==> config.mk <==
export PLATFORM = asap7
export DESIGN_NAME = instr_cache_flat
export DESIGN_NICKNAME = d
export VERILOG_FILES = /design/src/rtl/instr_cache_if.sv /design/src/rtl/instr_cache.sv /design/src/flat_wrapper.sv
export SDC_FILE = /design/constraint.sdc
export NUM_CORES = 2
export LEC_CHECK = 0
export ABC_CLOCK_PERIOD_IN_PS = 1270
export BUFFER_PORTS_ARGS = -buffer_cell BUFx4_ASAP7_75t_R
export CAP_MARGIN = 0
export CELL_PAD_IN_SITES_DETAIL_PLACEMENT = 0
export CELL_PAD_IN_SITES_GLOBAL_PLACEMENT = 2
export CORE_ASPECT_RATIO = 0.9
export CORE_MARGIN = 2
export CORE_UTILIZATION = 46
export CORNER = TC
export CTS_BUF_LIST = BUFx2_ASAP7_75t_R BUFx4_ASAP7_75t_R BUFx8_ASAP7_75t_R
export DETAILED_ROUTE_END_ITERATION = 16
export GPL_TIMING_DRIVEN = 0
export MAX_ROUTING_LAYER = M5
export PLACE_DENSITY = 0.95
export SKIP_LAST_GASP = 1
export SYNTH_ARGS = -nofsm -noshare
export SYNTH_HDL_FRONTEND = slang
export SYNTH_SLANG_ARGS = --single-unit
==> constraint.sdc <==
# times in ps, capacitances in fF
create_clock -name i_clock -period 1270 [get_ports i_clock]
set_input_delay 190.5 -clock i_clock [delete_from_list [all_inputs] [get_ports i_clock]]
set_output_delay 190.5 -clock i_clock [all_outputs]
set_load 10 [all_outputs]
==> src/rtl/instr_cache_if.sv <==
// Instruction cache bus: two lookup ports, flush, and the refill channel.
// Signal names are written from the cache's point of view (i_ = into cache).
interface instr_cache_if #(
  parameter int XLEN = 32
);
  logic [1:0]           i_read;
  logic [1:0][XLEN-1:0] i_req_address;
  logic                 i_flush;
  logic [1:0]           o_hit;
  logic [1:0][31:0]     o_data;
  logic [1:0][XLEN-1:0] o_resp_address;
  logic                 o_mem_read;
  logic [XLEN-1:0]      o_mem_address;
  logic                 i_mem_ready;
  logic [31:0]          i_mem_data;

  modport slave (
    input  i_read, i_req_address, i_flush, i_mem_ready, i_mem_data,
    output o_hit, o_data, o_resp_address, o_mem_read, o_mem_address
  );

  modport master (
    output i_read, i_req_address, i_flush, i_mem_ready, i_mem_data,
    input  o_hit, o_data, o_resp_address, o_mem_read, o_mem_address
  );
endinterface

==> src/rtl/instr_cache.sv <==
// Dual-port direct-mapped instruction cache with a single line-refill engine.
// Lookups take one cycle; misses are refilled beat by beat into a line buffer
// and committed in one cycle. A second-port miss can be queued as pending.
// SETS and LINE_WORDS must be powers of two, LINE_WORDS >= 2.
module instr_cache #(
  parameter int XLEN       = 32,
  parameter int SETS       = 16,
  parameter int LINE_WORDS = 4
) (
  input  logic         i_clock,
  input  logic         i_reset,
  instr_cache_if.slave bus
);
  localparam int WB = $clog2(LINE_WORDS);
  localparam int IB = $clog2(SETS);
  localparam int OB = WB + 2;
  localparam int TB = XLEN - OB - IB;

  typedef enum logic [1:0] {IDLE = 2'd0, FILL = 2'd1, COMMIT = 2'd2} state_t;

  state_t               r_state;
  state_t               w_state_nxt;
  logic [SETS-1:0]      r_valid;
  logic [TB-1:0]        r_tag  [SETS];
  logic [31:0]          r_line [SETS][LINE_WORDS];
  logic [31:0]          r_buf  [LINE_WORDS];
  logic [XLEN-1:0]      r_fill_base;
  logic [XLEN-1:0]      r_pend_base;
  logic                 r_pend_valid;
  logic                 r_flushed;
  logic [WB-1:0]        r_beat;
  logic                 r_mem_read;
  logic [XLEN-1:0]      r_mem_address;
  logic [1:0]           r_hit;
  logic [1:0][31:0]     r_data;
  logic [1:0][XLEN-1:0] r_resp;

  logic [1:0][IB-1:0]   w_idx;
  logic [1:0][TB-1:0]   w_tag;
  logic [1:0][WB-1:0]   w_word;
  logic [1:0][XLEN-1:0] w_base;
  logic [1:0]           w_match;
  logic [1:0]           w_hit;
  logic [1:0]           w_miss;
  logic                 w_last;
  logic                 w_start_pend;
  logic [IB-1:0]        w_fill_idx;
  logic                 w_unused;

  // Byte offset within a word is irrelevant to an instruction fetch.
  assign w_unused = ^{bus.i_req_address[0][1:0], bus.i_req_address[1][1:0]};

  assign w_fill_idx   = r_fill_base[OB +: IB];
  assign w_last       = bus.i_mem_ready && (r_beat == WB'(LINE_WORDS - 1));
  assign w_start_pend = r_pend_valid && !r_flushed && !bus.i_flush &&
                        (r_pend_base != r_fill_base);

  // Per-port address split and tag compare.
  always_comb begin
    for (int i = 0; i < 2; i++) begin
      w_idx[i]   = bus.i_req_address[i][OB +: IB];
      w_tag[i]   = bus.i_req_address[i][XLEN-1 -: TB];
      w_word[i]  = bus.i_req_address[i][2 +: WB];
      w_base[i]  = {bus.i_req_address[i][XLEN-1:OB], {OB{1'b0}}};
      w_match[i] = r_valid[w_idx[i]] && (r_tag[w_idx[i]] == w_tag[i]);
      w_hit[i]   = bus.i_read[i] && (r_state == IDLE) && w_match[i] && !bus.i_flush;
      w_miss[i]  = bus.i_read[i] && (r_state == IDLE) && !w_match[i];
    end
  end

  // Next-state logic of the refill FSM.
  always_comb begin
    w_state_nxt = r_state;
    case (r_state)
      IDLE: begin
        if (w_miss[0] || w_miss[1]) w_state_nxt = FILL;
        else                        w_state_nxt = IDLE;
      end
      FILL: begin
        if (w_last) w_state_nxt = COMMIT;
        else        w_state_nxt = FILL;
      end
      COMMIT: begin
        if (w_start_pend) w_state_nxt = FILL;
        else              w_state_nxt = IDLE;
      end
      default: w_state_nxt = IDLE;
    endcase
  end

  // FSM state register.
  always_ff @(posedge i_clock) begin
    if (!i_reset) r_state <= IDLE;
    else          r_state <= w_state_nxt;
  end

  // Refill control: line base, beat counter, pending miss, memory request.
  always_ff @(posedge i_clock) begin
    if (!i_reset) begin
      r_valid       <= '0;
      r_beat        <= '0;
      r_pend_valid  <= 1'b0;
      r_pend_base   <= '0;
      r_fill_base   <= '0;
      r_flushed     <= 1'b0;
      r_mem_read    <= 1'b0;
      r_mem_address <= '0;
    end else begin
      case (r_state)
        IDLE: begin
          if (w_miss[0]) begin
            r_fill_base   <= w_base[0];
            r_mem_address <= w_base[0];
            r_pend_valid  <= w_miss[1] && (w_base[1] != w_base[0]);
            r_pend_base   <= w_base[1];
            r_mem_read    <= 1'b1;
            r_beat        <= '0;
            r_flushed     <= 1'b0;
          end else if (w_miss[1]) begin
            r_fill_base   <= w_base[1];
            r_mem_address <= w_base[1];
            r_pend_valid  <= 1'b0;
            r_mem_read    <= 1'b1;
            r_beat        <= '0;
            r_flushed     <= 1'b0;
          end else begin
            r_mem_read    <= 1'b0;
          end
        end
        FILL: begin
          if (bus.i_mem_ready) begin
            r_beat        <= r_beat + WB'(1);
            // Offset field wraps on its own, so the index never sees a carry.
            r_mem_address <= {r_fill_base[XLEN-1:OB], r_beat + WB'(1), 2'b00};
            r_mem_read    <= !w_last;
          end else begin
            r_mem_read    <= 1'b1;
          end
          // A flush during refill poisons this line and drops the queued miss.
          if (bus.i_flush) begin
            r_flushed    <= 1'b1;
            r_pend_valid <= 1'b0;
          end else begin
            r_flushed    <= r_flushed;
          end
        end
        COMMIT: begin
          r_pend_valid <= 1'b0;
          if (w_start_pend) begin
            r_fill_base   <= r_pend_base;
            r_mem_address <= r_pend_base;
            r_mem_read    <= 1'b1;
            r_beat        <= '0;
            r_flushed     <= 1'b0;
          end else begin
            r_mem_read    <= 1'b0;
          end
        end
        default: r_mem_read <= 1'b0;
      endcase

      if (bus.i_flush)                           r_valid <= '0;
      else if (r_state == COMMIT && !r_flushed)  r_valid[w_fill_idx] <= 1'b1;
      else                                       r_valid <= r_valid;
    end
  end

  // Line buffer capture and line/tag commit; validity is tracked separately.
  always_ff @(posedge i_clock) begin
    if (i_reset && r_state == FILL && bus.i_mem_ready) begin
      r_buf[r_beat] <= bus.i_mem_data;
    end else if (i_reset && r_state == COMMIT) begin
      for (int w = 0; w < LINE_WORDS; w++) r_line[w_fill_idx][w] <= r_buf[w];
      r_tag[w_fill_idx] <= r_fill_base[XLEN-1 -: TB];
    end else begin
      r_tag[w_fill_idx] <= r_tag[w_fill_idx];
    end
  end

  // Registered lookup responses; data and address hold on a non-hit.
  always_ff @(posedge i_clock) begin
    if (!i_reset) begin
      r_hit  <= 2'b00;
      r_data <= '0;
      r_resp <= '0;
    end else begin
      for (int i = 0; i < 2; i++) begin
        if (w_hit[i]) begin
          r_hit[i]  <= 1'b1;
          r_data[i] <= r_line[w_idx[i]][w_word[i]];
          r_resp[i] <= bus.i_req_address[i];
        end else begin
          r_hit[i]  <= 1'b0;
        end
      end
    end
  end

  assign bus.o_hit          = r_hit;
  assign bus.o_data         = r_data;
  assign bus.o_resp_address = r_resp;
  assign bus.o_mem_read     = r_mem_read;
  assign bus.o_mem_address  = r_mem_address;
endmodule

==> src/flat_wrapper.sv <==
// flat-port wrapper written by rule: the top's interface ports become plain ports
module instr_cache_flat 
#(
  parameter int XLEN       = 32,
  parameter int SETS       = 16,
  parameter int LINE_WORDS = 4
)
  (i_clock, i_reset, bus_i_read, bus_i_req_address, bus_i_flush, bus_i_mem_ready, bus_i_mem_data, bus_o_hit, bus_o_data, bus_o_resp_address, bus_o_mem_read, bus_o_mem_address);
  instr_cache_if #(.XLEN(XLEN)) bus_i ();
  input  logic i_clock;
  input  logic i_reset;
  input wire logic [$bits(bus_i.i_read)-1:0] bus_i_read;
  input wire logic [$bits(bus_i.i_req_address)-1:0] bus_i_req_address;
  input wire logic [$bits(bus_i.i_flush)-1:0] bus_i_flush;
  input wire logic [$bits(bus_i.i_mem_ready)-1:0] bus_i_mem_ready;
  input wire logic [$bits(bus_i.i_mem_data)-1:0] bus_i_mem_data;
  output wire logic [$bits(bus_i.o_hit)-1:0] bus_o_hit;
  output wire logic [$bits(bus_i.o_data)-1:0] bus_o_data;
  output wire logic [$bits(bus_i.o_resp_address)-1:0] bus_o_resp_address;
  output wire logic [$bits(bus_i.o_mem_read)-1:0] bus_o_mem_read;
  output wire logic [$bits(bus_i.o_mem_address)-1:0] bus_o_mem_address;
  assign bus_i.i_read = bus_i_read;
  assign bus_i.i_req_address = bus_i_req_address;
  assign bus_i.i_flush = bus_i_flush;
  assign bus_i.i_mem_ready = bus_i_mem_ready;
  assign bus_i.i_mem_data = bus_i_mem_data;
  assign bus_o_hit = bus_i.o_hit;
  assign bus_o_data = bus_i.o_data;
  assign bus_o_resp_address = bus_i.o_resp_address;
  assign bus_o_mem_read = bus_i.o_mem_read;
  assign bus_o_mem_address = bus_i.o_mem_address;
  instr_cache #(.XLEN(XLEN), .SETS(SETS), .LINE_WORDS(LINE_WORDS)) u_core (.i_clock(i_clock), .i_reset(i_reset), .bus(bus_i));
endmodule
* After elaboration in Yosys (flattened, before gate mapping)
Memories as Yosys holds them, arrays and structs flattened.
Index checks and enable logic that the tools add are counted.
Widths: inputs -> output; s select.
** Storage, ports and cells
- Bits in writable memories :: 2560
- Memories :: 3
- Register bits :: 245
- Bits of input ports :: 102
** Operators by class
- Muxes and demuxes :: 51
- Bitwise gates (word level) :: 5
- $add $sub $neg :: 1
- Reductions and logical operators :: 36
- Order comparisons :: 6
- Eq/ne operators :: 12
** Memory list
- u_core.r_line :: depth 16, bits a word 128, read ports 2, clocked after memory_dff 0, write ports 1, line instr_cache.sv:25 : logic [31:0] r_line [SETS][LINE_WORDS];
- u_core.r_tag :: depth 16, bits a word 24, read ports 2, clocked after memory_dff 0, write ports 1, line instr_cache.sv:24 : logic [TB-1:0] r_tag [SETS];
- u_core.r_buf :: depth 4, bits a word 32, read ports 4, clocked after memory_dff 0, write ports 1, line instr_cache.sv:26 : logic [31:0] r_buf [LINE_WORDS];
** Operators by type and width (count)
- $mux 32 :: 8
- $bmux 32 s2 :: 2
- $pmux 32 s3 :: 1
- $pmux 32 s2 :: 1
- $eq 24x24->1 :: 2
- $ne 32x32->1 :: 1
- $ne 28x28->1 :: 1
- $mux 1 :: 25
- $mux 24 :: 1
- $logic_and 1x1->1 :: 20
- $or 16x16->16 :: 1
- $lt 4x5->1 const B :: 3
- $pmux 2 s3 :: 2
- $mux 2 :: 5
- $pmux 1 s3 :: 3
- $bmux 1 s4 :: 2
- $reduce_and 4->1 :: 2
- $ge 3x3->1 const B :: 2
- $not 2->3 :: 2
- $reduce_and 3->1 :: 2
- $logic_not 1->1 :: 5
- $demux 1 s4 :: 1
- $eq 2x2->1 const B :: 2
- $ge 4x1->1 const B :: 1
- 14 further kinds :: 16

* Logic depth before layout (Yosys ltp)
- Depth in word-level cells :: 8
- Mapped depth :: 17

* Worst setup path after synthesis
Ideal clock, no wire load.
- Path kind :: input-to-reg
- Start point :: input bus_i_req_address[5]
- End point :: register u_core.r_resp, in the netlist u_core.bus.o_resp_address[25]
- Slack :: 600.2 ps
- Stages on the path :: 16
- Arrival time :: 649.6 ps
- Setup time :: 20.1 ps
- Path buffers :: 5
- Path through :: BUFx6f -> BUFx3 -> AND2x2 -> AO21x1 -> AO22x1 -> OA211x2 -> OR4x1 -> OR5x1 -> OR4x1 -> OR4x1 -> BUFx3 -> OR3x1 -> BUFx3 -> BUFx3 -> NAND2x1 -> OA211x2
** Between the ends
- Cells in the longest elaborated chain, start to end :: 5
- Elaborated cells on any way between the ends :: 7
- Classes of those cells :: eq/ne (1); mux (2); reduce/logical (3); memory (1)
** Ends and longest elaborated chain
- from (decl) :: line flat_wrapper.sv:13 : input wire logic [$bits(bus_i.i_req_address)-1:0] bus_i_req_address;
- $mem_v2 16x24 / $bmux 1 s4 (equally long branches)
- $eq 24x24->1 / $mux 1 (equally long branches) :: line instr_cache.sv:65 : w_match[i] = r_valid[w_idx[i]] && (r_tag[w_idx[i]] == w_tag[i]);
- $logic_and 1x1->1 * :: line instr_cache.sv:65
- $logic_and 1x1->1 * (2 in series) :: line instr_cache.sv:66 : w_hit[i] = bus.i_read[i] && (r_state == IDLE) && w_match[i] && !bus.i_flush;
- to (signal, indexed assignment) :: line instr_cache.sv:191 : r_resp[i] <= bus.i_req_address[i];
- to (decl) :: line instr_cache.sv:36 : logic [1:0][XLEN-1:0] r_resp;
Every way passes the cells marked *; elsewhere a longest branch is shown, timed or not. The select of a mux whose other input is x is not followed.
A chain may end at the register's enable or synchronous reset.

* Worst setup path after layout
- Start point :: input bus_i_req_address[37]
- End point :: register u_core.r_data, in the netlist u_core.bus.o_data[57]
** Between the ends
- Cells in the longest elaborated chain, start to end :: 5
- Elaborated cells on any way between the ends :: 11
- Classes of those cells :: eq/ne (1); mux (5); reduce/logical (3); memory (2)
** Ends and longest elaborated chain
- $mem_v2 16x24 / $bmux 1 s4 (equally long branches)
- $eq 24x24->1 / $mux 1 (equally long branches) :: line instr_cache.sv:65
- $logic_and 1x1->1 :: line instr_cache.sv:65
- $logic_and 1x1->1 (2 in series) :: line instr_cache.sv:66
- to (signal, indexed assignment) :: line instr_cache.sv:190 : r_data[i] <= r_line[w_idx[i]][w_word[i]];
- to (decl) :: line instr_cache.sv:35 : logic [1:0][31:0] r_data;
Parallel ways exist; a longest one is shown, timed or not. The select of a mux whose other input is x is not followed.

==> results.cfg <==
[pwr]
pwr-share-comb = 0.221
powerDensity_mw_per_mm2 = 2570
p_seq_frac = 0.416
ir_worst_vdd_mv = 1.57
switching_power_uw = 2190
p_clk_frac = 0.363
switching_share = 0.340
p_leak_uw = 2.56
p_int_uw = 4250

[floorplanning]
die-area_mm2 = 0.00574
start_util = 0.463
rows = 251
dieHeight_um = 72.1
core_mm2 = 0.00512
die_w_um = 79.6
boundaryPins = 265

[setup_path]
worst-path-max-fanout = 10
slowest_delay_ps = 116
crit_chain = BUFx6f > BUFx6f > BUFx3 > BUFx2 > BUFx2 > BUFx2 > BUFx2 > BUFx2 > BUFx2 > AO21x1 > AND3x1 > OR3x1 > AO21x1 > NAND2x1 > OA211x2
r2r-start = u_core.r_state[1]
cp_data_arrival_time_ps = 1177
reg2reg_to = u_core.r_line[5][73]
crit_path_end_kind = flop
cp_top_family = buffers and inverters
worstSetupPathType = in2reg
cp_common_cell = BUFx2
cpMaxStageDelayCell = BUFx2
required_ps = 1418
critPathLaunchType = primary input
worstRegToRegCells = 9
rrSetupSlack_ps = 557
crit_buf_inv = 9

[clock_tree]
cts_resized = 0
clock-sinks = 2796
cts_buffers = 347
root_buffer = BUFx8
clockBufferDepth = 4
clkTransAtPathRegs_ps = 16
htreeDepth = 5
cts_setup_buffers = 0
cts_tree = built
worstSkewPairLatency_ps = 185
holdBufCountCts = 0

[timing]
rsz0062_at_grt = no
finalWorstSetupSlack_ps = 241
hold_violations = 0
max_slew_margin = -0.120
tns_ps = 0
worst_pin_slew_ps = 358
final_max_slew_viol_count = 33
period_minus_slack_ps = 1029
fin_skew_ps = 35.2
hold-worst-slack_ps = 53.1
final-setup-viol-count = 0
fmax_mhz = 972
min_period_over_period = 0.810

[logic_synthesis]
async_flop_share = 0
synth_area_mm2 = 0.00237
netlist_instances = 19800
ys_seq_area_frac = 0.344
synth.distinct_cells = 42
ys.warnings.count = 1
ys.flop_type = DFFHQNx1
syn_area_per_cell_um2 = 0.120
ys_ff_latch = 2796

[placed_design]
placed_area_mm2 = 0.00242
gp_congestion = 1.06
dp_hpwl_mm = 134
io_buffers = 252
place_ws_ps = 238

[routing]
drc = 0
ant_nets = 0
viasPerCell = 12.7
wl_per_cell_um = 8.85
wl_mm = 190
drt_pass1_iterations = 11
drt_iter0_drc = 11800
via_count = 274000

[layout]
fin_util = 0.490
final_common_cell = AO21x1
area_delta_synth_final_pct = 5.96
nets = 20500
drive_above_1_share = 0.361
final_cell_mix = AO21x1 (3420), DFFHQNx1 (2796), BUFx2 (2248)
num_antenna_cells = 0
final_cell_area_mm2 = 0.00251

[grt]
overflow = 0
grt_start_max_net_pins = 15
grt_use_total = 0.483
grt_pass1_wl_mm = 221
grt_pass1_vias = 181000

[flow_run]
drv_cap = 0

[run_status]
status = complete, but fails checks
failed_checks = max-slew violations

[worst_hold_path]
hold_path.class = reg2reg
min_to = u_core.r_line[4][98]
hold_start = u_core.r_line[4][98]
min_path_cells = 1
[how the worst max path moves through the flow]
stage	cells after the start	slack (ps)	startpoint	end
5_1_grt	15	354	bus_i_req_address[37]	u_core.bus.o_data[57]
2_1_floorplan	16	600	bus_i_req_address[5]	u_core.bus.o_resp_address[25]
6_report	15	241	bus_i_req_address[37]	u_core.bus.o_data[57]
3_5_place_dp	15	238	bus_i_req_address[37]	u_core.bus.o_data[57]
3_3_place_gp	15	235	bus_i_req_address[37]	u_core.bus.o_data[57]
4_1_cts	15	410	bus_i_req_address[37]	u_core.bus.o_data[59]
[sequential cells by signal, indices dropped and copies added (netlist names)]
register                   flops
u_core.bus.o_mem_address      30
u_core.r_buf                 128
u_core.r_pend_valid            1
u_core.bus.o_resp_address     64
u_core.r_pend_base            28
u_core.r_valid                16
u_core.r_tag                 384
u_core.r_flushed               1
u_core.r_fill_base            28
u_core.r_state                 2
u_core.bus.o_data             64
u_core.r_line               2048
u_core.bus.o_hit               2
[cells in the mapped netlist, drive strengths merged, types with 6 or more instances]
cell | n | area [um2]
OR4 | 50 | 5.10
INV | 858 | 37.6
XNOR2 | 16 | 2.57
AO221 | 79 | 11.5
AO211 | 6 | 1.40
AND2 | 2032 | 178
AOI21 | 1997 | 233
OA211 | 1267 | 148
DFFHQN | 2796 | 815
OR3 | 435 | 38.1
AND3 | 1755 | 154
BUF | 2212 | 163
AO32 | 22 | 2.57
OA21 | 769 | 78.5
AO22 | 31 | 4.07
OR2 | 187 | 16.4
AOI211 | 18 | 3.15
AOI221 | 33 | 6.74
OR5 | 19 | 2.22
NOR2 | 223 | 19.5
AO21 | 3420 | 299
OAI21 | 92 | 10.7
NAND2 | 1323 | 116
AO31 | 28 | 6.53
AND4 | 17 | 1.74
OA33 | 17 | 2.48
XOR2 | 55 | 8.82
[kinds of logic after synthesis]
family / Yosys count / synth area share
buf+inv: 3070 / 0.0848
compound gates: 7792 / 0.342
simple gates: 6052 / 0.224
flops: 2796 / 0.344
other cells: 1 / 0.0000185
xor+xnor: 71 / 0.00481
[metrics by stage]
step / total power, uW / instances
2_1_floorplan: 3480 / 19800
3_3_place_gp: 4000 / 20900
3_5_place_dp: 4000 / 20900
4_1_cts: 6170 / 21500
5_1_grt: 6310 / 21500
6_report: 6440 / 21500
[layer usage]
metal | track usage | wire, um | up-vias | share of wire
M6 | - | 0 | 0 | 0
M3 | 0.592 | 69600 | 48000 | 0.37
M2 | 0.630 | 46800 | 142000 | 0.25
M7 | - | 0 | - | 0
M5 | 0.236 | 22500 | 0 | 0.12
M1 | - | - | 69600 | -
M4 | 0.420 | 51500 | 14500 | 0.27
[layout make-up]
| cell class | instances | area [um2] |
|---|---|---|
| clock buffer | 527 | 81.5 |
| fill | 28300 | 2610 |
| tap | 881 | 25.7 |
| inverter | 858 | 37.6 |
| clock inverter | 83 | 7.83 |
| multi-input combinational | 13900 | 1350 |
| timing repair buffer | 254 | 26.2 |
| sequential | 2796 | 815 |
| buffer | 2212 | 163 |
| tie | 2 | 0.0875 |
[power by group through the flow]
stage / logic, uW / clock network (uW) / registers, uW
floorplan: 722 / 0 / 2760
global route: 1300 / 2330 / 2680
global placement: 1240 / 0 / 2760
CTS: 1240 / 2240 / 2680
finish: 1430 / 2340 / 2680
detailed placement: 1240 / 0 / 2760
No activity file was read; power rests on OpenSTA's default activity.
